**config.mk**
```make
export PLATFORM = asap7
export DESIGN_NAME = mini16sc_loader
export DESIGN_NICKNAME = d
export VERILOG_FILES = /design/src/rtl/mini16sc_loader.sv
export SDC_FILE = /design/constraint.sdc
export NUM_CORES = 1
export LEC_CHECK = 0
export ABC_AREA = 0
export BUFFER_PORTS_ARGS = -buffer_cell BUFx2_ASAP7_75t_R
export CAP_MARGIN = 20
export CORE_UTILIZATION = 45
export CORNER = BC
export CTS_CLUSTER_DIAMETER = 50
export CTS_CLUSTER_SIZE = 14
export DETAILED_ROUTE_END_ITERATION = 12
export PLACE_DENSITY = 0.72
export SYNTH_ARGS = -nofsm -noshare
export SYNTH_HDL_FRONTEND = slang
export SYNTH_SLANG_ARGS = --single-unit
```
**constraint.sdc**
```tcl
# times in ps, capacitances in fF
create_clock -name clk -period 240 [get_ports clk]
set_input_delay 48 -clock clk [delete_from_list [all_inputs] [get_ports clk]]
set_output_delay 48 -clock clk [all_outputs]
set_load 3 [all_outputs]
```
**src/rtl/mini16sc_loader.sv**
```systemverilog
// mini16sc_loader: streams a host program into instruction memory, releases the CPU, captures its mailbox result
// Ports: start/load_valid/load_ready/load_data/load_last form the host load handshake;
// mem_i_w_addr/mem_i_w_data/mem_i_we drive the instruction memory write port;
// cpu_soft_reset holds the CPU PC at 0; cpu_mem_d_* snoop CPU data writes;
// busy/done/result/timeout report session status.
// Define MINI16SC_LOADER_TIMEOUT_EN to enable the RUN watchdog (TIMEOUT_CYCLES); otherwise timeout stays 0.
module mini16sc_loader #(
  parameter int WIDTH_I = 16,
  parameter int DEPTH_I = 8,
  parameter int WIDTH_D = 16,
  parameter int DEPTH_D = 8,
  parameter int MAILBOX_ADDR = 255,
  parameter logic [31:0] TIMEOUT_CYCLES = 32'd65535
) (
  input  logic               clk,
  input  logic               reset,
  input  logic               start,
  input  logic               load_valid,
  output logic               load_ready,
  input  logic [WIDTH_I-1:0] load_data,
  input  logic               load_last,
  output logic [DEPTH_I-1:0] mem_i_w_addr,
  output logic [WIDTH_I-1:0] mem_i_w_data,
  output logic               mem_i_we,
  output logic               cpu_soft_reset,
  input  logic [DEPTH_D-1:0] cpu_mem_d_w_addr,
  input  logic [WIDTH_D-1:0] cpu_mem_d_w_data,
  input  logic               cpu_mem_d_we,
  output logic               busy,
  output logic               done,
  output logic [WIDTH_D-1:0] result,
  output logic               timeout
);
  typedef enum logic [1:0] {IDLE, LOAD, RUN, DONE} state_t;
  state_t state;
  logic [DEPTH_I-1:0] cnt;
  logic mbox;
  assign mbox = cpu_mem_d_we && cpu_mem_d_w_addr == DEPTH_D'(MAILBOX_ADDR);
`ifdef MINI16SC_LOADER_TIMEOUT_EN
  logic [31:0] wd;
`else
  logic unused_timeout_cycles;
  assign unused_timeout_cycles = ^TIMEOUT_CYCLES;
`endif
  always_ff @(posedge clk or posedge reset)
    if (reset) begin
      state <= IDLE;
      cnt <= '0;
      load_ready <= 1'b0;
      mem_i_w_addr <= '0;
      mem_i_w_data <= '0;
      mem_i_we <= 1'b0;
      cpu_soft_reset <= 1'b1;
      busy <= 1'b0;
      done <= 1'b0;
      result <= '0;
      timeout <= 1'b0;
`ifdef MINI16SC_LOADER_TIMEOUT_EN
      wd <= '0;
`endif
    end else begin
      mem_i_we <= 1'b0;
      case (state)
        IDLE, DONE: if (start) begin
          state <= LOAD;
          cnt <= '0;
          load_ready <= 1'b1;
          busy <= 1'b1;
          done <= 1'b0;
          timeout <= 1'b0;
        end
        LOAD: if (load_valid && load_ready) begin
          mem_i_we <= 1'b1;
          mem_i_w_addr <= cnt;
          mem_i_w_data <= load_data;
          cnt <= cnt + 1'b1;
          // the last address forces the end of the load so the write pointer never wraps
          if (load_last || &cnt) begin
            state <= RUN;
            load_ready <= 1'b0;
`ifdef MINI16SC_LOADER_TIMEOUT_EN
            wd <= '0;
`endif
          end
        end
        RUN: if (mbox) begin
          state <= DONE;
          result <= cpu_mem_d_w_data;
          done <= 1'b1;
          busy <= 1'b0;
          cpu_soft_reset <= 1'b1;
        end else begin
          // first RUN cycle still sees soft reset, so the CPU starts after the final write lands
          cpu_soft_reset <= 1'b0;
`ifdef MINI16SC_LOADER_TIMEOUT_EN
          wd <= wd + 32'd1;
          if (wd + 32'd1 >= TIMEOUT_CYCLES) begin
            state <= DONE;
            done <= 1'b1;
            busy <= 1'b0;
            cpu_soft_reset <= 1'b1;
            timeout <= 1'b1;
          end
`endif
        end
        default: state <= IDLE;
      endcase
    end
endmodule

```
After elaboration in Yosys (flattened, before gate mapping)
Index checks and enable logic that the tools add are counted.
Widths: inputs -> output; s select.
{"block": "word_totals", "word_cells": 53, "inputBits": 46, "regBits": 55, "output_inout_bits": 46}
{"block": "classes", "n_eq_ne": 8, "muxes": 20, "n_reduce_logical": 14, "addsub": 1}
{"operator": "$mux 8", "n": 2}
{"operator": "$pmux 8 s2", "n": 1}
{"operator": "$mux 1", "n": 9}
{"operator": "$add 8x1->8 const B", "n": 1}
{"operator": "$eq 8x8->1 const B", "n": 1}
{"operator": "$mux 2", "n": 4}
{"operator": "$ne 2x2->1 const B", "n": 4}
{"operator": "$reduce_and 4->1", "n": 2}
{"operator": "$reduce_and 8->1", "n": 1}
{"operator": "$pmux 1 s2", "n": 3}
{"operator": "$pmux 2 s3", "n": 1}
{"operator": "$reduce_and 3->1", "n": 2}
{"operator": "$eq 2x2->1 const B", "n": 2}
{"operator": "$reduce_and 2->1", "n": 2}
{"operator": "$reduce_bool 2->1", "n": 2}
{"operator": "$eq 2x1->1 const B", "n": 1}
{"operator": "$logic_and 1x1->1", "n": 2}
{"operator": "$logic_not 2->1", "n": 1}
{"operator": "$reduce_or 2->1", "n": 1}
{"operator": "$logic_or 1x1->1", "n": 1}

Depth between registers and ports, before layout
Gate-level depths: netlist of the first run.
{"block": "depth", "depth_word": 5, "depth_mapped": 7, "ltp_nobuf": 5}

Worst setup path after synthesis of the first run
OpenSTA, ideal clock, no wires.
{"block": "synth_path", "path_type": "input port to flip-flop", "from": "input port cpu_mem_d_w_addr[3]", "to": "register result[15]", "setup_time_ps": 14.7, "t_arrival_ps": 165.0, "slack_ps": 60.4, "path_buffers": 2, "cell_stages": 6, "required_ps": 225.3, "cell_sequence": "AND4x1 -> AND4x1 -> BUFx3 -> BUFx2 -> AO21x1 -> OA21x2"}
{"block": "synth_between", "elab_chain_len": 3}
{"item": "from (decl)", "line_no": "26", "source": "input logic [DEPTH_D-1:0] cpu_mem_d_w_addr,"}
{"item": "$eq 8x8->1", "line_no": "38", "source": "assign mbox = cpu_mem_d_we && cpu_mem_d_w_addr == DEPTH_D'(MAILBOX_ADDR);"}
{"item": "$logic_and 1x1->1", "line_no": "38"}
{"item": "$reduce_and 2->1 (no line)"}
{"item": "to (signal assigned)", "line_no": "88", "source": "result <= cpu_mem_d_w_data;"}
{"item": "to (decl)", "line_no": "31", "source": "output logic [WIDTH_D-1:0] result,"}
No other way between the ends.
A chain may end at the register's enable or synchronous reset.

Worst setup path after layout of the first run
{"block": "layout_path", "from": "register state[1]", "to": "register mem_i_w_addr[0]"}
{"block": "layout_between", "elab_chain_len": 2}
{"item": "from (decl)", "line_no": "35", "source": "state_t state;"}
{"item": "from (signal assigned)", "line_no": "47", "source": "state <= IDLE;"}
{"item": "from (signal assigned)", "line_no": "65", "source": "state <= LOAD;"}
{"item": "from (signal assigned)", "line_no": "79", "source": "state <= RUN;"}
{"item": "$eq 2x1->1", "line_no": "63", "source": "case (state)"}
{"item": "$reduce_and 2->1 (no line)"}
{"item": "to (signal assigned)", "line_no": "74", "source": "mem_i_w_addr <= cnt;"}
{"item": "to (decl)", "line_no": "22", "source": "output logic [DEPTH_I-1:0] mem_i_w_addr,"}
No other way between the ends.

==> metrics.csv, run 1 <==
metric,value,unit
h-tree-depth,2,
grt_pass1_vias,2556,
ioPinCount,92,
setup_viol,0,
gp_congestion,0.520,
max_stage_delay,62,ps
totalNegativeSetupSlack,0,ps
final-max-slew-violation-count,0,
cpMostUsedCell,INVx2,
wl_per_cell,1.48,um
grt_max_degree,41,
reg2reg_from,state[1],
max_cap_viol_count,0,
syn2layout_area_growth,29.6,%
dp_hpwl,520,um
die_h,11.0,um
nFillCells,465,
netlist_area,36.8,um2
root_buffer,BUFx2,
hold_depth,2,
reg2reg_slack,39,ps
cts_tree,done,
drt_first_pass_iters,4,
critPathRequiredTime,269,ps
yosysTopAreaCell,DFFASRHQNx1,
leakagePower,23.2,nW
critPathCaptureType,flop,
setup_ws,38.7,ps
initial_core_util,0.458,
drc,0,
cp_slowest_cell,DFFASRHQNx1,
n_antenna_cell,0,
hold_buffers,0,
pre_cts_slack,34.9,ps
ys_ff_latch,55,
worstReg2RegEnd,mem_i_w_addr[0],
grt_pass1_wl,1.13,mm
timing.slew.headroom,0.678,
worst_slew_pin_slew,103,ps
viasPerCell,5.65,
design.core.area,80.4,um2
setup.worst_path.start_class,flop,
cp_max_fo,33,
min_from,cpu_mem_d_w_data[14],
grt_overflow_total,0,
cts_resized,0,
clock_latency,43,ps
yosysMostFrequentCell,DFFASRHQNx1,
io_buffers,90,
yosysUniqueCellTypes,25,
yosysWarnings,1,
worstHoldEndpoint,result[14],
die_width,11.0,um
async_flop_share,1.00,
ys_seq_area_frac,0.566,
dr_total_vias,2610,
crit_arrival,231,ps
power_density,26000,mW/mm2
crit_chain,"INVx2, OR4x1, INVx2, NAND2x1, OA21x2",
dieArea,122,um2
synth_top_area_share,0.566,
post-cts-setup-buffers,0,
cts_buffer_depth,2,
yosys-top-cells-count,"DFFASRHQNx1 (55), INVx1 (54), OA21x2 (41), AO21x1 (22), OR2x2 (19)",
cts_sinks,55,
cts_made_buffers,5,
post-route-period-util,0.839,
max_freq,4970,MHz
finClkSkew,4.33,ps
dr.first_iter.drc_count,59,
synth.avg_cell_area,0.145,um2
critPathKind,reg2reg,
fin_crit,201,ps
drive_gt1_frac,0.429,
ant_nets,0,
fin_nets,441,
path_clk_slew,35,ps
r2r_cells,5,
rows,33,
post-route-util,0.594,
grtUsageTotal,0.0701,
hold_path.class,in2reg,
netlist_instances,254,
status,finished clean,
synth_flop_cell,DFFASRHQNx1,
peakVddDrop,6.93,mV
wl,685,um
rsz0062_at_grt,false,
hold_viol,0,
synth_area_leaders,"DFFASRHQNx1 (57%), OA21x2 (11%), INVx1 (6.4%), AO21x1 (5.2%), OR2x2 (4.5%)",
==> worst max path at each step <==
stage,from,end,slack (ps)
2_1_floorplan,reset,cpu_soft_reset,46
3_3_place_gp,cpu_mem_d_w_addr[3],result[4],36
3_5_place_dp,cpu_mem_d_w_addr[4],result[7],35
4_1_cts,state[1],mem_i_w_addr[0],39
5_1_grt,state[1],mem_i_w_addr[0],31
6_report,state[1],mem_i_w_addr[0],39
==> power by group <==
part	internal, W	switching, W	total (W)
Sequential	0.000441	0.0000513	0.000492
Clock	0.0000654	0.000107	0.000173
Combinational	0.000271	0.000304	0.000576
==> layer usage <==
metal | GRT usage | part of all wire | routed length [um] | up-vias
M7 | 0 | 0 | 0 | -
M6 | 0 | 0 | 0 | 0
M5 | 0.0229 | 0.045 | 31 | 0
M4 | 0.0381 | 0.14 | 94 | 41
M3 | 0.132 | 0.44 | 302 | 175
M2 | 0.154 | 0.38 | 257 | 1374
M1 | - | - | - | 1020
==> state kept, by name, indices dropped and copies added, names as in the netlist <==
name            cells
mem_i_we            1
mem_i_w_addr        8
cpu_soft_reset      1
load_ready          1
state               2
done                1
result             16
cnt                 8
mem_i_w_data       16
busy                1
==> stage by stage <==
step | cells | hold slack [ps] | cell area (um2) | total power (W)
3_5_place_dp | 454 | 38.7 | 47.0 | 0.00108
2_1_floorplan | 308 | 37.0 | 39.2 | 0.000940
4_1_cts | 462 | 14.9 | 47.7 | 0.00125
5_1_grt | 462 | 12.9 | 47.7 | 0.00129
3_3_place_gp | 454 | 38.5 | 47.0 | 0.00108
6_report | 462 | 15.7 | 47.7 | 0.00124
==> cells in the final DEF, fill, tap and decap left out, drive strengths merged <==
| master | n |
|---|---|
| BUF | 100 |
| INV | 57 |
| DFFASRHQN | 55 |
| TIEHI | 55 |
| OA21 | 41 |
| AO21 | 23 |
| OR2 | 19 |
| NAND2 | 12 |
| AND3 | 7 |
| OR3 | 6 |
| OAI21 | 6 |
| AND4 | 3 |
| AND2 | 2 |
| OR4 | 2 |
| OA211 | 2 |
| XNOR2 | 1 |
| NOR3 | 1 |
| AO32 | 1 |
| OR5 | 1 |
| NOR2 | 1 |
| TIELO | 1 |
==> layout make-up <==
class                   instances  area (um2)  share of cell area
inverters                      56        2.48              0.0519
multi-input cells             128        12.4               0.259
clock inverters                 1      0.0875             0.00183
tie cells                      56        2.45              0.0513
clock buffers                   7       0.671              0.0141
well taps                      66        1.92              0.0403
flip-flops and latches         55        20.8               0.437
repair buffers                 93        6.88               0.144
==> critical path, delay by kind of cell (launching register included) <==
kind	cells	cell delay, ps
DFF	1	62
buffers and inverters	2	53
and+or+nand+nor	2	46
AOI/OAI and AO/OA	1	19
==> kinds of logic after synthesis <==
family,count (synthesis),synth area share
AO/OA/AOI/OAI,73,0.197
XOR/XNOR,1,0.00435
buffers and inverters,69,0.0954
flip-flops,55,0.566
other,2,0.00238
AND/OR/NAND/NOR,54,0.135
(Power assumes the default switching activity.)
==> inputs of run 2 (changes only) <==
--- a/config.mk
+++ b/config.mk
@@ -5,7 +5,7 @@
 export SDC_FILE = /design/constraint.sdc
 export NUM_CORES = 1
 export LEC_CHECK = 0
-export ABC_AREA = 0
+export ABC_AREA = 1
 export BUFFER_PORTS_ARGS = -buffer_cell BUFx2_ASAP7_75t_R
 export CAP_MARGIN = 20
 export CORE_UTILIZATION = 45
@@ -13,7 +13,7 @@
 export CTS_CLUSTER_DIAMETER = 50
 export CTS_CLUSTER_SIZE = 14
 export DETAILED_ROUTE_END_ITERATION = 12
-export PLACE_DENSITY = 0.72
+export PLACE_DENSITY = 0.71
 export SYNTH_ARGS = -nofsm -noshare
 export SYNTH_HDL_FRONTEND = slang
 export SYNTH_SLANG_ARGS = --single-unit
==> constraint.sdc (replaced) <==
# times in ps, capacitances in fF
create_clock -name clk -period 210 [get_ports clk]
set_input_delay 42 -clock clk [delete_from_list [all_inputs] [get_ports clk]]
set_output_delay 42 -clock clk [all_outputs]
set_load 3 [all_outputs]
==> metrics.csv, run 2 <==
metric,value,unit,change
synth_area_leaders,"DFFASRHQNx1 (49%), NOR2x1 (8.4%), AOI21x1 (6.6%), INVx1 (6.2%), NOR3x1 (6.0%)",,"was DFFASRHQNx1 (57%), OA21x2 (11%), INVx1 (6.4%), AO21x1 (5.2%), OR2x2 (4.5%)"
seqCellArea,20.8,um2,unchanged
dp_hpwl,617,um,was 520 um
ys_seq_area_frac,0.488,,was 0.566
grt_overflow_total,0,,unchanged
ys_ff_latch,55,,unchanged
grt_max_degree,28,,was 41
cts_sinks,55,,unchanged
netlist_area,42.7,um2,was 36.8 um2
yosysTopAreaCell,DFFASRHQNx1,,unchanged
clock_latency,43,ps,about the same
peakVddDrop,7.09,mV,was 6.93 mV
io_buffers,90,,unchanged
timing.slew.headroom,0.716,,was 0.678
final_cell_mix,"BUFx2 (95), INVx1 (61), DFFASRHQNx1 (55), TIEHIx1 (55), NOR2x1 (41)",,"was BUFx2 (96), DFFASRHQNx1 (55), TIEHIx1 (55)"
ant_nets,0,,unchanged
n_antenna_cell,0,,unchanged
yosysMostFrequentCell,INVx1,,was DFFASRHQNx1
status,finished clean,,unchanged
multi_input_area,17.7,um2,was 12.4 um2
final_common_cell,BUFx2,,unchanged
synth_top_area_share,0.488,,was 0.566
worst_slew_pin_slew,91.0,ps,was 103 ps
cp_slowest_cell,DFFASRHQNx1,,unchanged
netlist_instances,301,,was 254
async_flop_share,1.00,,unchanged
h-tree-depth,2,,unchanged
nFillCells,503,,was 465
rsz0062_at_grt,false,,unchanged
synth.avg_cell_area,0.142,um2,was 0.145 um2
wl,783,um,was 685 um
dr.first_iter.drc_count,30,,was 59
cts_made_buffers,5,,unchanged
post-route-period-util,0.899,,was 0.839
fin_crit,189,ps,was 201 ps
rows,35,,was 33
wl_per_cell,1.51,um,was 1.48 um
power_density,26600,mW/mm2,"was 26,000 mW/mm2"
die_h,11.7,um,was 11.0 um
critPathRequiredTime,239,ps,was 269 ps
root_buffer,BUFx2,,unchanged
cts_tree,done,,unchanged
top_regs,"mem_i_w_data: 16 flops, result: 16 flops",,unchanged
drt_first_pass_iters,2,,was 4
yosysWarnings,1,,unchanged
grt_pass1_vias,2957,,"was 2,556"
post-cts-setup-buffers,0,,unchanged
leakagePower,23.7,nW,was 23.2 nW
crit_chain,"NOR2x2, NAND2x2, INVx3, NOR2x2, NOR2x1, OAI21x1",,"was INVx2, OR4x1, INVx2, NAND2x1, OA21x2"
setup.worst_path.start,state[0],,was state[1]
path_clk_slew,36,ps,was 35 ps
crit_arrival,217,ps,was 231 ps
dr_total_vias,2910,,"was 2,610"
finClkSkew,4.14,ps,was 4.33 ps
max_stage_delay,57,ps,was 62 ps
setup_ws,21.2,ps,was 38.7 ps
cts_resized,0,,unchanged
critPathTopFamily,simple AND/OR/NAND/NOR gates,,was flip-flops
max_freq,5300,MHz,was 4970 MHz
setup.worst_path.start_class,flop,,unchanged
max_cap_viol_count,0,,unchanged
viasPerCell,5.61,,was 5.65
pre_cts_slack,26.0,ps,was 34.9 ps
yosysUniqueCellTypes,27,,was 25
drc,0,,unchanged
hold_viol,0,,unchanged
fin_nets,494,,was 441
final-max-slew-violation-count,0,,unchanged
hold_buffers,0,,unchanged
reg2reg_from,state[0],,was state[1]
drive_gt1_frac,0.272,,was 0.429
setup_viol,0,,unchanged
path_buf_inv,1,,was 2
hold_path.class,in2reg,,unchanged
totalNegativeSetupSlack,0,ps,unchanged
min_from,cpu_mem_d_w_data[13],,was cpu_mem_d_w_data[14]
yosys-top-cells-count,"INVx1 (61), DFFASRHQNx1 (55), NOR2x1 (41), AOI21x1 (24), AO21x1 (23)",,"was DFFASRHQNx1 (55), INVx1 (54), OA21x2 (41), AO21x1 (22), OR2x2 (19)"
synth_flop_cell,DFFASRHQNx1,,unchanged
die_width,11.7,um,was 11.0 um
dieArea,138,um2,was 122 um2
grtUsageTotal,0.0721,,was 0.0701
gp_congestion,0.532,,was 0.520
design.core.area,91.3,um2,was 80.4 um2
cts_buffer_depth,2,,unchanged
initial_core_util,0.468,,was 0.458
cpMostUsedCell,NOR2x2,,was INVx2
syn2layout_area_growth,26.7,%,was 29.6%
critPathKind,reg2reg,,unchanged
critPathCaptureType,flop,,unchanged
cp_max_fo,11,,was 33
ioPinCount,92,,unchanged
grt_pass1_wl,1.31,mm,was 1.13 mm
==> run 2: changes by cell type after synthesis, moves of 5 or more <==
cell	before	now
NOR3x1	1	16
NAND2x1	11	19
OA21x2	41	2
AND3x1	7	17
INVx1	54	61
AOI21x1	0	24
NOR2x1	1	41
OR3x1	6	0
OAI21x1	6	11
OR2x2	19	0
==> run 2: worst register-to-register path, stage by stage (launching register included) <==
cell,delay (ps)
DFFASRHQNx1,57
NOR2x2,27
NAND2x2,26
INVx3,15
NOR2x2,20
NOR2x1,19
OAI21x1,11
==> run 2: layout make-up <==
class / count / share of cell area
clock buffers: 7 / 0.0143
repair buffers: 99 / 0.137
multi-input cells: 167 / 0.327
tie cells: 56 / 0.0453
clock inverters: 1 / 0.00135
inverters: 64 / 0.0528
well taps: 70 / 0.0377
flip-flops and latches: 55 / 0.385
==> run 2: cell families (layout without fill, tap and decap cells) <==
family | after synthesis | after routing | synth area share
DFF | 55 | 55 | 0.488
other | 2 | 56 | 0.00205
and+or+nand+nor | 103 | 103 | 0.252
AOI/OAI and AO/OA | 62 | 62 | 0.154
xor gates and xnor gates | 2 | 2 | 0.00751
buffers and inverters | 77 | 171 | 0.0959
==> run 2: where the power goes <==
| group | internal, W | switching (W) |
|---|---|---|
| registers | 0.000436 | 0.0000456 |
| clock network | 0.0000898 | 0.000124 |
| logic | 0.000263 | 0.000480 |
==> run 2: routing by layer <==
| layer | track usage | vias to the layer above | part of all wire | routed length [um] |
|---|---|---|---|---|
| M7 | 0 | - | 0 | 0 |
| M4 | 0.0377 | 43 | 0.12 | 93 |
| M5 | 0.0209 | 0 | 0.054 | 42 |
| M1 | - | 1161 | - | - |
| M6 | 0 | 0 | 0 | 0 |
| M2 | 0.149 | 1551 | 0.35 | 274 |
| M3 | 0.146 | 155 | 0.48 | 373 |
==> run 2: metrics by stage <==
step | util | instances | area (um2) | total power [W] | hold slack, ps
global placement | 0.583 | 511 | 53.3 | 0.00123 | 38.3
global route | 0.592 | 519 | 54.1 | 0.00150 | 5.66
CTS | 0.592 | 519 | 54.1 | 0.00145 | 8.24
detailed placement | 0.583 | 511 | 53.3 | 0.00124 | 38.6
finish | 0.592 | 519 | 54.1 | 0.00144 | 8.58
floorplan | - | 355 | 45.1 | 0.00109 | 37.1
==> run 2: path summary, 6_finish.rpt <==
kind,to,slack (ps),cells past startpoint
worst max-delay path,cnt[5],21,6
worst min-delay path,result[13],9,3
worst max register to register,cnt[5],21,6
worst min register to register,cpu_soft_reset,38,1
max in group asynchronous,result[4],141,3
min in group asynchronous,mem_i_w_data[12],9,2
==> inputs of run 3 (changes only) <==
==> constraint.sdc (replaced) <==
# times in ps, capacitances in fF
create_clock -name clk -period 200 [get_ports clk]
set_input_delay 40 -clock clk [delete_from_list [all_inputs] [get_ports clk]]
set_output_delay 40 -clock clk [all_outputs]
set_load 3 [all_outputs]
==> metrics.csv, run 3 (synthesis results as in run 2) <==
metric,value,unit,change
drt_first_pass_iters,2,,unchanged
m4_length,87,um,was 93 um
post-route-period-util,0.951,,was 0.899
dr_total_vias,2948,,"was 2,910"
gp_congestion,0.523,,was 0.532
n_antenna_cell,0,,unchanged
cpMostUsedCell,NAND2x1,,was NOR2x2
critPathKind,reg2reg,,unchanged
hold_viol,0,,unchanged
path_buf_inv,3,,was 1
syn2layout_area_growth,26.9,%,was 26.7%
hold_path.class,in2reg,,unchanged
dr.first_iter.drc_count,68,,was 30
dp_cells,513,,was 511
leakagePower,23.8,nW,was 23.7 nW
wl_per_cell,1.51,um,about the same
grt_overflow_total,0,,unchanged
worst_slew_pin_slew,114,ps,was 91.0 ps
hold_depth,3,,unchanged
ant_nets,0,,unchanged
dieArea,138,um2,unchanged
crit_chain,"INVx2, NOR2x2, BUFx3, NAND2x1, INVx1, OAI21x1, NAND2x1, AOI21x1",,"was NOR2x2, NAND2x2, INVx3, NOR2x2, NOR2x1, OAI21x1"
max_cap_viol_count,0,,unchanged
max_stage_delay,64,ps,was 57 ps
dp_hpwl,632,um,was 617 um
grt_pass1_vias,3048,,"was 2,957"
nFillCells,539,,was 503
critPathTopFamily,flip-flops,,was simple AND/OR/NAND/NOR gates
grt_pass1_wl,1.34,mm,was 1.31 mm
h-tree-depth,2,,unchanged
fin_crit,190,ps,was 189 ps
wl_m2,278,um,was 274 um
top_regs,"mem_i_w_data: 16 flops, result: 16 flops",,unchanged
setup.worst_path.start_class,flop,,unchanged
cp_max_fo,22,,was 11
routed-wl-m3,387,um,was 373 um
drive_gt1_frac,0.275,,was 0.272
instances_no_fill,521,,was 519
clock_latency,42,ps,was 43 ps
ioPinCount,92,,unchanged
critPathCaptureType,flop,,unchanged
final-max-slew-violation-count,0,,unchanged
final_cell_mix,"BUFx2 (97), INVx1 (61), DFFASRHQNx1 (55), TIEHIx1 (55), NOR2x1 (41)",,"was BUFx2 (95), INVx1 (61), DFFASRHQNx1 (55), TIEHIx1 (55), NOR2x1 (41)"
hold_buffers,0,,unchanged
max_freq,5250,MHz,was 5300 MHz
cp_slowest_cell,DFFASRHQNx1,,unchanged
grt_max_degree,28,,unchanged
power_density,27400,mW/mm2,"was 26,600 mW/mm2"
io_buffers,90,,unchanged
viasPerCell,5.66,,was 5.61
cts_made_buffers,5,,unchanged
cts_resized,0,,unchanged
design.core.area,91.3,um2,unchanged
finClkSkew,3.88,ps,was 4.14 ps
critPathRequiredTime,232,ps,was 239 ps
rsz0062_at_grt,false,,unchanged
path_clk_slew,34,ps,was 36 ps
status,finished clean,,unchanged
final_common_cell,BUFx2,,unchanged
cts_tree,done,,unchanged
wl,788,um,was 783 um
initial_core_util,0.468,,unchanged
rows,35,,unchanged
peakVddDrop,7.75,mV,was 7.09 mV
grtUsageTotal,0.0741,,was 0.0721
multi_input_area,17.7,um2,unchanged
cts_sinks,55,,unchanged
timing.slew.headroom,0.645,,was 0.716
root_buffer,BUFx2,,unchanged
post-cts-setup-buffers,0,,unchanged
r2r_cells,8,,was 6
seqCellArea,20.8,um2,unchanged
setup_viol,0,,unchanged
path_depth,8,,was 6
totalNegativeSetupSlack,0,ps,unchanged
die_width,11.7,um,unchanged
cts_buffer_depth,2,,unchanged
drc,0,,unchanged
crit_arrival,222,ps,was 217 ps
die_h,11.7,um,unchanged
fin_nets,496,,was 494
-- run 3: cell count changes in the layout (fill, tap and decap cells not counted), sizes merged --
cell / change
BUF: +3
INV: -1
-- run 3: layout make-up --
| cell class | instances | area share |
|---|---|---|
| multi-input combinational | 167 | 0.326 |
| clock buffer | 8 | 0.0137 |
| sequential | 55 | 0.385 |
| tie | 56 | 0.0452 |
| timing repair buffer | 101 | 0.140 |
| tap | 70 | 0.0377 |
| inverter | 64 | 0.0527 |
-- run 3: tightest hold or removal path: cells and delay by family --
family                 cells  cell delay (ps)
buffers and inverters      1               11
and+or+nand+nor            2               15
-- run 3: power by group --
part / switching, W / total [W] / leakage, nW / internal [W]
Sequential: 0.0000552 / 0.000513 / 5.85 / 0.000458
Clock: 0.000122 / 0.000203 / 0.533 / 0.0000809
Combinational: 0.000498 / 0.000771 / 17.4 / 0.000272
Total: 0.000676 / 0.00149 / 23.8 / 0.000811
-- run 3: final timing paths --
| check | from | endpoint | slack (ps) |
|---|---|---|---|
| min in group asynchronous | reset | result[5] | 18 |
| worst min-delay path | cpu_mem_d_w_data[13] | result[13] | 8 |
| max in group asynchronous | reset | cnt[3] | 120 |
| worst min register to register | cpu_soft_reset | cpu_soft_reset | 39 |
| worst max-delay path | state[1] | state[1] | 10 |
| worst max register to register | state[1] | state[1] | 10 |
-- run 3: stage by stage --
stage	total power (W)	hold WS, ps	setup WS [ps]	utilization	cell area [um2]
detailed placement	0.00130	39.6	13.0	0.585	53.5
global placement	0.00129	38.5	13.8	0.585	53.5
finish	0.00149	7.97	9.70	0.593	54.2
floorplan	0.00114	37.1	14.0	-	45.1
global route	0.00155	5.29	1.91	0.593	54.2
CTS	0.00150	7.37	9.43	0.593	54.2
-- run 3: metal layers --
layer  track usage  vias to the layer above  part of all wire
M1               -                     1165                 -
M5          0.0191                        0             0.043
M7               0                        -                 0
M3           0.157                      146              0.49
M4          0.0365                       45              0.11
M6               0                        0                 0
M2           0.150                     1592              0.35
